File: src/rtl/instr_issue_queue_pkg.sv
// ============================================================================
// instr_issue_queue_pkg
// Shared instruction format, opcode constants and FSM state type.
// Revision: 1.0
// ============================================================================
`default_nettype none

package instr_issue_queue_pkg;

  localparam int INSTR_W = 11;
  localparam int OP_W    = 3;
  localparam int REG_W   = 4;
  localparam int NUM_REG = 16;

  localparam logic [OP_W-1:0] OP_LOAD = 3'b000;
  localparam logic [OP_W-1:0] OP_MOV  = 3'b001;
  localparam logic [OP_W-1:0] OP_ADD  = 3'b010;
  localparam logic [OP_W-1:0] OP_SUB  = 3'b011;

  typedef enum logic [0:0] {
    ST_IDLE = 1'b0,
    ST_WAIT = 1'b1
  } state_t;

  function automatic logic is_legal_op(input logic [OP_W-1:0] op);
    return op < 3'd4;
  endfunction

endpackage

`default_nettype wire

File: src/rtl/sync_fifo.sv
// ============================================================================
// sync_fifo
// Show-ahead synchronous FIFO; pointers carry an extra wrap bit.
// Revision: 1.0
// ============================================================================
`default_nettype none

module sync_fifo #(
  parameter int DEPTH = 8,
  parameter int WIDTH = 11
) (
  input  logic                     clk,
  input  logic                     reset,
  input  logic                     push,
  input  logic                     pop,
  input  logic [WIDTH-1:0]         din,
  output logic [WIDTH-1:0]         dout,
  output logic                     full,
  output logic                     empty,
  output logic [$clog2(DEPTH):0]   count
);

  localparam int AW = $clog2(DEPTH);

  logic [WIDTH-1:0] mem [DEPTH];
  logic [AW:0]      wr_ptr;
  logic [AW:0]      rd_ptr;
  logic             do_push;
  logic             do_pop;

  assign count   = wr_ptr - rd_ptr;
  assign full    = (count == (AW+1)'(DEPTH));
  assign empty   = (count == '0);
  // full/empty are pre-edge values, so a full FIFO rejects a write even when popped
  assign do_push = push & ~full;
  assign do_pop  = pop & ~empty;
  assign dout    = mem[rd_ptr[AW-1:0]];

  always_ff @(posedge clk) begin
    if (do_push) begin
      mem[wr_ptr[AW-1:0]] <= din;
    end
  end

  always_ff @(posedge clk) begin
    if (reset) begin
      wr_ptr <= '0;
      rd_ptr <= '0;
    end else begin
      if (do_push) wr_ptr <= wr_ptr + 1'b1;
      if (do_pop)  rd_ptr <= rd_ptr + 1'b1;
    end
  end

endmodule

`default_nettype wire

File: src/rtl/instr_issue_queue.sv
// ============================================================================
// instr_issue_queue
// Queues instructions and issues them one at a time to control_circuit.
// Revision: 1.0
// ============================================================================
`default_nettype none

module instr_issue_queue
  import instr_issue_queue_pkg::*;
#(
  parameter int DEPTH   = 8,
  parameter int INSTR_W = instr_issue_queue_pkg::INSTR_W,
  parameter int TIMEOUT = 16
) (
  input  logic                     clk,
  input  logic                     reset,
  input  logic                     wr_en,
  input  logic [INSTR_W-1:0]       wr_instr,
  input  logic                     run,
  input  logic                     cc_done,
  output logic [INSTR_W-1:0]       INSTRUCTION,
  output logic                     instr_valid,
  output logic                     issue,
  output logic                     full,
  output logic                     empty,
  output logic [$clog2(DEPTH):0]   count,
  output logic [7:0]               retired_cnt,
  output logic [3:0]               drop_cnt,
  output logic                     timeout_err
);

  localparam int TW = $clog2(TIMEOUT) + 1;

  state_t               state;
  state_t               next_state;
  logic [INSTR_W-1:0]   head;
  logic [TW-1:0]        tcnt;
  logic                 pop;
  logic                 load;
  logic                 drop;
  logic                 retire;
  logic                 expire;

  sync_fifo #(
    .DEPTH (DEPTH),
    .WIDTH (INSTR_W)
  ) u_fifo (
    .clk   (clk),
    .reset (reset),
    .push  (wr_en),
    .pop   (pop),
    .din   (wr_instr),
    .dout  (head),
    .full  (full),
    .empty (empty),
    .count (count)
  );

  always_ff @(posedge clk) begin
    if (reset) state <= ST_IDLE;
    else       state <= next_state;
  end

  always_comb begin
    next_state = state;
    pop        = 1'b0;
    load       = 1'b0;
    drop       = 1'b0;
    retire     = 1'b0;
    expire     = 1'b0;
    case (state)
      ST_IDLE: begin
        if (run && !empty) begin
          pop = 1'b1;
          if (is_legal_op(head[INSTR_W-1 -: OP_W])) begin
            load       = 1'b1;
            next_state = ST_WAIT;
          end else begin
            drop = 1'b1;
          end
        end
      end
      ST_WAIT: begin
        // Done takes priority over a coincident timeout
        if (cc_done) begin
          retire     = 1'b1;
          next_state = ST_IDLE;
        end else if (tcnt == TW'(TIMEOUT - 1)) begin
          expire     = 1'b1;
          next_state = ST_IDLE;
        end
      end
      default: next_state = ST_IDLE;
    endcase
  end

  assign instr_valid = (state == ST_WAIT);

  always_ff @(posedge clk) begin
    if (reset) begin
      INSTRUCTION <= '0;
      issue       <= 1'b0;
      retired_cnt <= '0;
      drop_cnt    <= '0;
      timeout_err <= 1'b0;
      tcnt        <= '0;
    end else begin
      issue <= load;
      if (load)                        INSTRUCTION <= head;
      if (retire)                      retired_cnt <= retired_cnt + 1'b1;
      if (drop && drop_cnt != 4'hF)    drop_cnt    <= drop_cnt + 1'b1;
      if (expire)                      timeout_err <= 1'b1;
      if (state == ST_WAIT && next_state == ST_WAIT) tcnt <= tcnt + 1'b1;
      else                                           tcnt <= '0;
    end
  end

endmodule

`default_nettype wire
File: config.mk
export PLATFORM = asap7
export DESIGN_NAME = instr_issue_queue
export DESIGN_NICKNAME = d
export VERILOG_FILES = /design/src/rtl/instr_issue_queue_pkg.sv /design/src/rtl/sync_fifo.sv /design/src/rtl/instr_issue_queue.sv
export SDC_FILE = /design/constraint.sdc
export NUM_CORES = 1
export LEC_CHECK = 0
export BUFFER_PORTS_ARGS = -buffer_cell BUFx2_ASAP7_75t_R
export CORE_MARGIN = 1
export CORE_UTILIZATION = 51
export CORNER = BC
export CTS_CLUSTER_DIAMETER = 50
export CTS_CLUSTER_SIZE = 16
export DETAILED_ROUTE_END_ITERATION = 8
export PLACE_DENSITY = 0.82
export SYNTH_ARGS = -nofsm -noshare
export SYNTH_HDL_FRONTEND = slang
export SYNTH_SLANG_ARGS = --single-unit
File: constraint.sdc
# times in ps, capacitances in fF
create_clock -name clk -period 320 [get_ports clk]
set_input_delay 0 -clock clk [delete_from_list [all_inputs] [get_ports clk]]
set_output_delay 0 -clock clk [all_outputs]
set_load 2 [all_outputs]
==> run_results.csv, run 1 <==
group,metric,value,unit
detailed_routing,antenna_left,0,
critical_path,cp_top_family,"compound AO/OA/AOI/OAI gates",
cts,cts_setup_buffers,0,
floorplan,dieArea,229.7,µm²
detailed_routing,drt_iter0_markers,196,
cts,clockBufferDepth,2,
cts,cts_made_buffers,17,
cts,cts_sinks,130,
layout,syn_to_final_growth,16.30,%
yosys,synth_top_area_share,42.95,%
job,drv_cap,0,
cts,cts-htree-levels,4,
critical_path,required,372,ps
layout,drive_gt1_share,42.57,%
critical_path,slowest_stage,"DFFHQNx1",
detailed_routing,wirelength,1621,µm
pwr,p_leak,66.98,nW
cts,worstSkewPairLatency,62,ps
place,place_inst,795,
sta,period_minus_slack,298.2,ps
yosys,syn_nets,700,
detailed_routing,drtPass1Iterations,4,
detailed_routing,via_count,6058,
place,place_ws,33.55,ps
floorplan,rows,48,
yosys,syn_avg_cell_area,0.1292,µm²
sta,setup_viol,0,
run_status,status,"finished clean",
place,gp_congestion,0.5489,
critical_path,path_class,"flop to flop",
layout,fin_area,102.7,µm²
place,postPlaceCellArea,91.52,µm²
floorplan,core-area,170.1,µm²
critical_path,path_buf_inv,3,
critical_path,cp_slowest_stage_delay,47,ps
sta,slew_violations,0,
detailed_routing,wl_per_cell,1.807,µm
cts,cts_tree,"done",
floorplan,die_w,15.16,µm
layout,final_util,60.37,%
cts,path_clk_slew,12,ps
yosys,synth_top_cell_by_area,"DFFHQNx1",
sta,clock.fmax,3354,MHz
yosys,synth.cell_area,88.27,µm²
sta,rsz0062_at_grt,"no",
place,port_buffers,47,
yosys,ys_seq_elements,130,
detailed_routing,via_per_inst,6.754,
grt,grt_max_degree,49,
yosys,async_flop_share,0,%
yosys,ys_warn_count,1,
layout,final_cell_mix,"152 x NAND2x1, 129 x DFFHQNx1, 117 x BUFx2, 90 x OA21x2, 86 x INVx1",
layout,fill_cells,804,
sta,setup_ws,21.83,ps
layout,final_nets,805,
place,dpl.hpwl,1042,µm
grt,grt_overflow_total,0,
grt,grt_pass1_vias,5654,
sta,fin_crit_sh,93.18,%
cts,root_buffer,"BUFx4",
critical_path,crit_path_end_kind,"flop",
sta,tns,0,ps
pwr,vdd_drop_max,0.007777,V
floorplan,start_util,51.90,%
pwr,powerDensity,27590,nW/µm²
yosys,synth_area_leaders,"DFFHQNx1 43%, NAND2x1 15%, OA21x2 10%",
critical_path,crit_arrival,351,ps
worst_hold_path,hold_class,"input pin to flop",
yosys,yosysSeqAreaShare,42.95,%
grt,track_usage,8.843,%
yosys,syn_inst,683,
layout,final_cells,897,
grt,grt_pass1_wl,2640,µm
floorplan,io_pins,48,
yosys,ys_types,31,
floorplan,die_y,15.16,µm
sta,relSlewSlack,54.01,%
detailed_routing,route.detailed.drc,0,
critical_path,worstPathMaxFanout,22,
sta,worst_pin_slew,147.2,ps
yosys,synth_ff_type,"DFFHQNx1",
sta,fin_skew,3.867,ps
critical_path,path_cells,"INVx1 > NAND2x1 > FAx1 > XNOR2x2 > XNOR2x2 > NOR3x1 > BUFx3 > AO211x2 > NAND2x1 > OA21x2 > BUFx2",
critical_path,cp-start-kind,"flop",
sta,hold_viol_final,0,
layout,diodes,0,
layout,layout_commonest_cell,"NAND2x1",
==> synth_stat cells, types with 6 or more instances <==
library cell  number
OR3x1             29
AO21x1            14
OA211x2           49
AND3x1            20
BUFx6f             6
AND2x2            13
OAI21x1            8
DFFHQNx1         130
XNOR2x2           11
BUFx3              7
OA21x2            90
INVx1             86
BUFx2             25
NAND2x1          152
==> flip-flops by register name, summed over array words and instances (netlist names), named ones only <==
signal	cells
drop_cnt	4
instr_valid	1
issue	1
retired_cnt	8
timeout_err	1
u_fifo.rd_ptr	4
tcnt	5
INSTRUCTION	11
u_fifo.wr_ptr	4
u_fifo.mem	88
==> cell type report <==
cell class | count | area [µm²] | share of cell area (%)
multi-input cells | 423 | 42.49 | 41.39
repair buffers | 129 | 9.579 | 9.331
flip-flops and latches | 130 | 37.92 | 36.94
clock inverters | 8 | 0.6561 | 0.6391
inverters | 87 | 3.835 | 3.735
well taps | 96 | 2.799 | 2.727
clock buffers | 24 | 5.380 | 5.241
==> worst paths after layout <==
check | startpoint | cells after the start | endpoint | slack (ps)
worst max-delay path | u_fifo.rd_ptr[0] | 11 | u_fifo.mem[5][3] | 22
worst min-delay path | cc_done | 6 | retired_cnt[0] | 2
worst max register to register | u_fifo.rd_ptr[0] | 11 | u_fifo.mem[5][3] | 22
worst min register to register | INSTRUCTION[10] | 2 | INSTRUCTION[10] | 42
==> worst register-to-register path: stages (launching register included) <==
cell	delay (ps)
DFFHQNx1	47
INVx1	20
NAND2x1	12
FAx1	20
XNOR2x2	29
XNOR2x2	22
NOR3x1	16
BUFx3	24
AO211x2	44
NAND2x1	26
OA21x2	18
BUFx2	13
==> through the flow <==
stage	hold WS [ps]	power, mW
6_report	2.156	2.832
2_1_floorplan	5.573	1.942
4_1_cts	0.1963	2.829
3_5_place_dp	18.87	2.047
3_3_place_gp	18.64	2.032
5_1_grt	0.7362	2.907
==> metal layers <==
metal / wire, µm / track usage, % / up-vias
M1: - / - / 2439
M2: 640 / 20.57 / 3257
M3: 790 / 17.61 / 327
M4: 161 / 2.829 / 35
M5: 29 / 2.047 / 0
M6: 0 / 0 / 0
M7: 0 / 0 / -
==> cells by family after synthesis <==
kind of cell | Yosys count | synth area share [%]
flops | 130 | 42.95
buf+inv | 130 | 8.920
fa+ha+maj | 1 | 0.2313
simple gates | 234 | 23.59
compound gates | 172 | 21.41
xor+xnor | 16 | 2.907
==> repair_timing <==
action | in CTS | in global routing
gates resized for setup | 0 | 0
hold buffers | 69 | 1
endpoints found under the hold margin | 107 | 4
==> report_power, final <==
group	leakage [nW]	switching, mW	internal, mW
clock	5.68	0.268	0.490
sequential	19.0	0.157	0.945
combinational	42.3	0.416	0.557
Note: power is estimated with default switching activity, not from simulation.
==> run 2, diff against run 1 <==
--- a/config.mk
+++ b/config.mk
@@ -6,13 +6,15 @@
 export NUM_CORES = 1
 export LEC_CHECK = 0
 export BUFFER_PORTS_ARGS = -buffer_cell BUFx2_ASAP7_75t_R
+export CELL_PAD_IN_SITES_DETAIL_PLACEMENT = 0
+export CELL_PAD_IN_SITES_GLOBAL_PLACEMENT = 2
 export CORE_MARGIN = 1
-export CORE_UTILIZATION = 51
+export CORE_UTILIZATION = 40
 export CORNER = BC
 export CTS_CLUSTER_DIAMETER = 50
 export CTS_CLUSTER_SIZE = 16
 export DETAILED_ROUTE_END_ITERATION = 8
-export PLACE_DENSITY = 0.82
+export PLACE_DENSITY = 0.92
 export SYNTH_ARGS = -nofsm -noshare
 export SYNTH_HDL_FRONTEND = slang
 export SYNTH_SLANG_ARGS = --single-unit
==> run 2 against run 1 <==
Compared with the run above: clock skew up 0.094 ps; clock power up 0.5%; sequential share of layout area down 0.29 points; via count down 0.50%; worst setup slack worse by 1.8 ps; utilization down 12 points.
==> run_results.csv, run 2 (synthesis results as in run 1) <==
group,metric,value,unit
worst_hold_path,hold_class,"input pin to flop",
critical_path,path_class,"flop to flop",
grt,grt_pass1_wl,2806,µm
worst_hold_path,hold_path_depth,5,
floorplan,start_util,40.92,%
detailed_routing,wl_per_cell,1.887,µm
sta,tns,0,ps
critical_path,cp_top_family,"compound AO/OA/AOI/OAI gates",
sta,rsz0062_at_grt,"no",
cts,clockBufferDepth,2,
critical_path,r2r_start,"u_fifo.rd_ptr[0]",
sta,slew_violations,0,
pwr,total_power,2.860,mW
sta,relSlewSlack,54.28,%
critical_path,path_buf_inv,3,
layout,syn_to_final_growth,17.23,%
floorplan,die_y,16.85,µm
place,dpl.hpwl,1137,µm
pwr,powerDensity,27640,nW/µm²
sta,hold_viol_final,0,
cts,root_buffer,"BUFx4",
layout,layout_commonest_cell,"NAND2x1",
critical_path,cp_slowest_stage_delay,46,ps
place,port_buffers,47,
sta,fin_skew,3.961,ps
layout,largest_reg_flops,88,
layout,final_cell_mix,"152 x NAND2x1, 129 x DFFHQNx1, 118 x BUFx2, 90 x OA21x2, 86 x INVx1",
run_status,status,"finished clean",
critical_path,crit_arrival,353,ps
detailed_routing,drtPass1Iterations,4,
cts,cts-htree-levels,4,
layout,final_nets,806,
critical_path,slowest_stage,"DFFHQNx1",
detailed_routing,wirelength,1717,µm
critical_path,rrSetupSlack,20,ps
place,gp_congestion,0.5458,
job,drv_cap,0,
cts,path_clk_slew,13,ps
cts,cts_setup_buffers,0,
floorplan,die_w,16.85,µm
detailed_routing,route.detailed.drc,0,
cts,cts_made_buffers,17,
pwr,p_leak,68.01,nW
floorplan,io_pins,48,
place,place_ws,30.90,ps
sta,period_minus_slack,300.0,ps
sta,setup_viol,0,
detailed_routing,via_count,6028,
layout,diodes,0,
layout,drive_gt1_share,42.64,%
critical_path,reg2reg_to,"u_fifo.mem[2][7]",
sta,fin_crit_sh,93.75,%
floorplan,rows,54,
worst_hold_path,hold_end,"u_fifo.mem[3][7]",
cts,cts_tree,"done",
critical_path,cp-start-kind,"flop",
critical_path,rr_worst_depth,11,
cts,cts_sinks,130,
critical_path,required,373,ps
grt,grt_pass1_vias,5752,
critical_path,crit_path_end_kind,"flop",
worst_hold_path,hp-start,"wr_instr[7]",
grt,track_usage,7.656,%
cts,worstSkewPairLatency,63,ps
pwr,vdd_drop_max,0.006918,V
floorplan,core-area,215.7,µm²
detailed_routing,antenna_left,0,
detailed_routing,drt_iter0_markers,140,
sta,clock.fmax,3333,MHz
grt,grt_overflow_total,0,
critical_path,worstPathMaxFanout,22,
cts,hold_buffers,69,
floorplan,dieArea,284.1,µm²
cts,ctsResizeCount,0,
detailed_routing,via_per_inst,6.624,
critical_path,path_cells,"INVx1 > NAND2x1 > FAx1 > XNOR2x2 > XNOR2x2 > NOR3x1 > BUFx3 > AO21x2 > NAND2x1 > OA21x2 > BUFx2",
sta,worst_pin_slew,146.3,ps
sta,setup_ws,20.01,ps
grt,grt_max_degree,65,
run 2: cell types whose count changed in the layout (fill, tap and decap cells not counted), sizes merged:
cell	change
BUF	+1
run 2: final cells by class:
class	instances	area, µm²
Clock buffer	24	5.336
Clock inverter	8	0.6707
Fill cell	1035	112.3
Inverter	87	3.835
Multi-Input combinational cell	423	42.49
Sequential cell	130	37.92
Tap cell	108	3.149
Timing Repair Buffer	130	10.07
run 2: worst min-delay path, delay by kind of cell:
kind | cells | cell delay (ps)
compound gates | 1 | 19
buf+inv | 4 | 55
run 2: through the flow:
step | cells | cell area [µm²] | hold slack, ps | utilization, %
after floorplan | 683 | 88.27 | 5.573 | -
after global placement | 808 | 92.36 | 19.55 | 42.82
after detailed placement | 808 | 92.36 | 18.82 | 42.82
after CTS | 909 | 103.4 | 0.5195 | 47.93
after global routing | 910 | 103.5 | 0.3992 | 47.97
final | 910 | 103.5 | 1.546 | 47.97
run 2: power breakdown:
| part | total [mW] | leakage [nW] | switching (mW) | internal [mW] |
|---|---|---|---|---|
| clock | 0.762 | 5.65 | 0.274 | 0.487 |
| combinational | 0.997 | 43.4 | 0.425 | 0.573 |
| sequential | 1.10 | 19.0 | 0.157 | 0.945 |
| total | 2.86 | 68.0 | 0.856 | 2.00 |
run 2: routing by layer:
layer  share of wire (%)  wire, µm  GRT usage [%]
M2                    44       757          18.56
M3                    47       814          14.86
M4                   7.3       125          2.424
M5                   1.1        19          1.435
M6                     0         0              0
M7                     0         0              0
run 2: worst max-delay path by stage:
stage	cells past startpoint	endpoint	slack, ps	startpoint
after global routing	11	u_fifo.mem[2][9]	11	u_fifo.rd_ptr[0]
after floorplan	10	u_fifo.mem[7][0]	54	u_fifo.rd_ptr[0]
after detailed placement	10	u_fifo.mem[6][9]	31	u_fifo.rd_ptr[0]
after CTS	11	u_fifo.mem[2][6]	25	u_fifo.rd_ptr[0]
after global placement	9	u_fifo.mem[5][0]	33	u_fifo.rd_ptr[0]
final	11	u_fifo.mem[2][7]	20	u_fifo.rd_ptr[0]
==> run 3, diff against run 2 <==
--- a/config.mk
+++ b/config.mk
@@ -15,6 +15,7 @@
 export CTS_CLUSTER_SIZE = 16
 export DETAILED_ROUTE_END_ITERATION = 8
 export PLACE_DENSITY = 0.92
+export SLEW_MARGIN = 40
 export SYNTH_ARGS = -nofsm -noshare
 export SYNTH_HDL_FRONTEND = slang
 export SYNTH_SLANG_ARGS = --single-unit
==> constraint.sdc (replaced) <==
# times in ps, capacitances in fF
create_clock -name clk -period 320 [get_ports clk]
set_input_delay 64 -clock clk [delete_from_list [all_inputs] [get_ports clk]]
set_output_delay 64 -clock clk [all_outputs]
set_load 2 [all_outputs]
==> run 3 against run 2 <==
Compared with the run above: non-clock buffer count is 58 lower; utilization is 1.6 points lower; worst hold slack better by 19 ps; power is 1.1% higher; combinational power is 2.3% lower; routed wire length is 2.6% lower; maximum frequency is 4.2% lower; global-route usage is 0.37 points lower; critical path depth is 4 lower; sequential share of layout area is 1.3 points higher; die area stayed put.
==> run_results.csv, run 3 (synthesis results as in run 1) <==
group,metric,value,unit
sta,hold_viol_final,0,
place,port_buffers,47,
cts,hold_buffers,0,
critical_path,path_buf_inv,3,
cts,cts_made_buffers,17,
sta,fin_crit_sh,97.88,%
critical_path,crit_path_end_kind,"output port",
layout,drive_gt1_share,38.49,%
sta,setup_viol,0,
critical_path,required,256,ps
detailed_routing,wl_per_cell,1.965,µm
worst_hold_path,hold_class,"input pin to flop",
sta,worst_pin_slew,131.8,ps
cts,cts_sinks,130,
pwr,powerDensity,28940,nW/µm²
critical_path,cp_slowest_stage_delay,51,ps
detailed_routing,wirelength,1672,µm
floorplan,io_pins,48,
place,place_ws,25.20,ps
grt,grt_max_degree,53,
place,gp_congestion,0.5474,
layout,final_util,46.34,%
layout,layout_commonest_cell,"NAND2x1",
grt,grt_pass1_wl,2650,µm
layout,syn_to_final_growth,13.25,%
detailed_routing,drtPass1Iterations,4,
detailed_routing,via_per_inst,6.790,
sta,slew_violations,0,
layout,final_cell_mix,"152 x NAND2x1, 128 x DFFHQNx1, 90 x OA21x2, 85 x INVx1",
floorplan,rows,54,
layout,final_nets,748,
sta,whs,20.65,ps
cts,root_buffer,"BUFx4",
critical_path,crit_arrival,249,ps
job,drv_cap,0,
sta,tns,0,ps
sta,period_minus_slack,313.2,ps
critical_path,worstPathMaxFanout,11,
floorplan,dieArea,284.1,µm²
cts,cts-htree-levels,4,
place,dpl.hpwl,1159,µm
pwr,vdd_drop_max,0.007643,V
detailed_routing,route.detailed.drc,0,
sta,fin_skew,4.086,ps
cts,cts_tree,"done",
layout,diodes,0,
layout,seq_area,37.94,µm²
floorplan,die_y,16.85,µm
detailed_routing,antenna_left,0,
critical_path,slowest_stage,"DFFHQNx2",
layout,multi_input_area,42.62,µm²
layout,fill_cells,1043,
sta,setup_ws,6.786,ps
sta,clock.fmax,3193,MHz
cts,worstSkewPairLatency,62,ps
grt,grt_overflow_total,0,
cts,path_clk_slew,12,ps
grt,track_usage,7.282,%
floorplan,start_util,40.92,%
sta,relSlewSlack,58.82,%
layout,largest_reg_flops,88,
critical_path,cp-start-kind,"flop",
detailed_routing,via_count,5778,
layout,fin_area,99.96,µm²
critical_path,path_class,"flop to output port",
cts,clockBufferDepth,2,
pwr,p_leak,66.34,nW
place,postPlaceCellArea,92.16,µm²
critical_path,cp_top_family,"flip-flops",
floorplan,die_w,16.85,µm
critical_path,path_cells,"INVx1 > OA211x2 > AO221x1 > XOR2x2 > INVx4 > AND2x2 > BUFx2",
grt,grt_pass1_vias,5305,
floorplan,core-area,215.7,µm²
detailed_routing,drt_iter0_markers,88,
run_status,status,"finished clean",
[run 3: cell count changes in the layout (fill, tap and decap cells not counted), moves of 2 or more]
| cell | change |
|---|---|
| BUFx12 | +5 |
| BUFx2 | -69 |
| BUFx3 | +11 |
| BUFx6f | +2 |
| INVx3 | -4 |
| INVx5 | -3 |
[run 3: repair_timing]
action | CTS | global route
resized for setup | 4 | 1
setup buffers | 5 | 6
endpoints found under the setup margin | 2 | 2
pin swaps | 2 | 0
[run 3: stage by stage]
| step | power [mW] | std cells |
|---|---|---|
| 2_1_floorplan | 1.942 | 683 |
| 3_3_place_gp | 2.049 | 809 |
| 3_5_place_dp | 2.059 | 809 |
| 4_1_cts | 2.893 | 845 |
| 5_1_grt | 2.976 | 851 |
| 6_report | 2.892 | 851 |
[run 3: area by class of cell]
| class | count | area share, % |
|---|---|---|
| Clock inverter | 2 | 0.1459 |
| Inverter | 87 | 3.865 |
| Multi-Input combinational cell | 423 | 42.63 |
| Tap cell | 108 | 3.151 |
| Timing Repair Buffer | 72 | 5.791 |
| Sequential cell | 130 | 37.95 |
| Clock buffer | 29 | 6.461 |
[run 3: per-layer routing]
| layer | global-route usage (%) | up-vias | wire length, µm |
|---|---|---|---|
| M7 | 0 | - | 0 |
| M6 | 0 | 0 | 0 |
| M5 | 1.650 | 0 | 27 |
| M4 | 2.230 | 30 | 128 |
| M3 | 13.50 | 251 | 762 |
| M2 | 18.24 | 3174 | 753 |
| M1 | - | 2323 | - |
[run 3: worst reg2reg max path, stage by stage, from the launching register on]
cell      delay (ps)
DFFHQNx1          38
INVx1             15
NAND2x1           11
FAx1              19
XNOR2x2           28
XNOR2x2           25
NOR3x2            13
BUFx3             21
AO211x2           41
NAND2x1           34
OA21x2            18
[run 3: final timing paths]
path	from	to	slack, ps	cells past startpoint
hold reg to reg	drop_cnt[3]	drop_cnt[3]	40	1
hold / removal	reset	drop_cnt[3]	21	2
setup reg to reg	u_fifo.rd_ptr[0]	u_fifo.mem[1][5]	50	10
setup / recovery	u_fifo.rd_ptr[1]	full	7	7
[run 3: power breakdown]
group | internal (mW) | total (mW) | switching [mW]
clock network | 0.576 | 0.829 | 0.253
registers | 0.941 | 1.09 | 0.148
logic | 0.549 | 0.974 | 0.425
total | 2.07 | 2.89 | 0.826
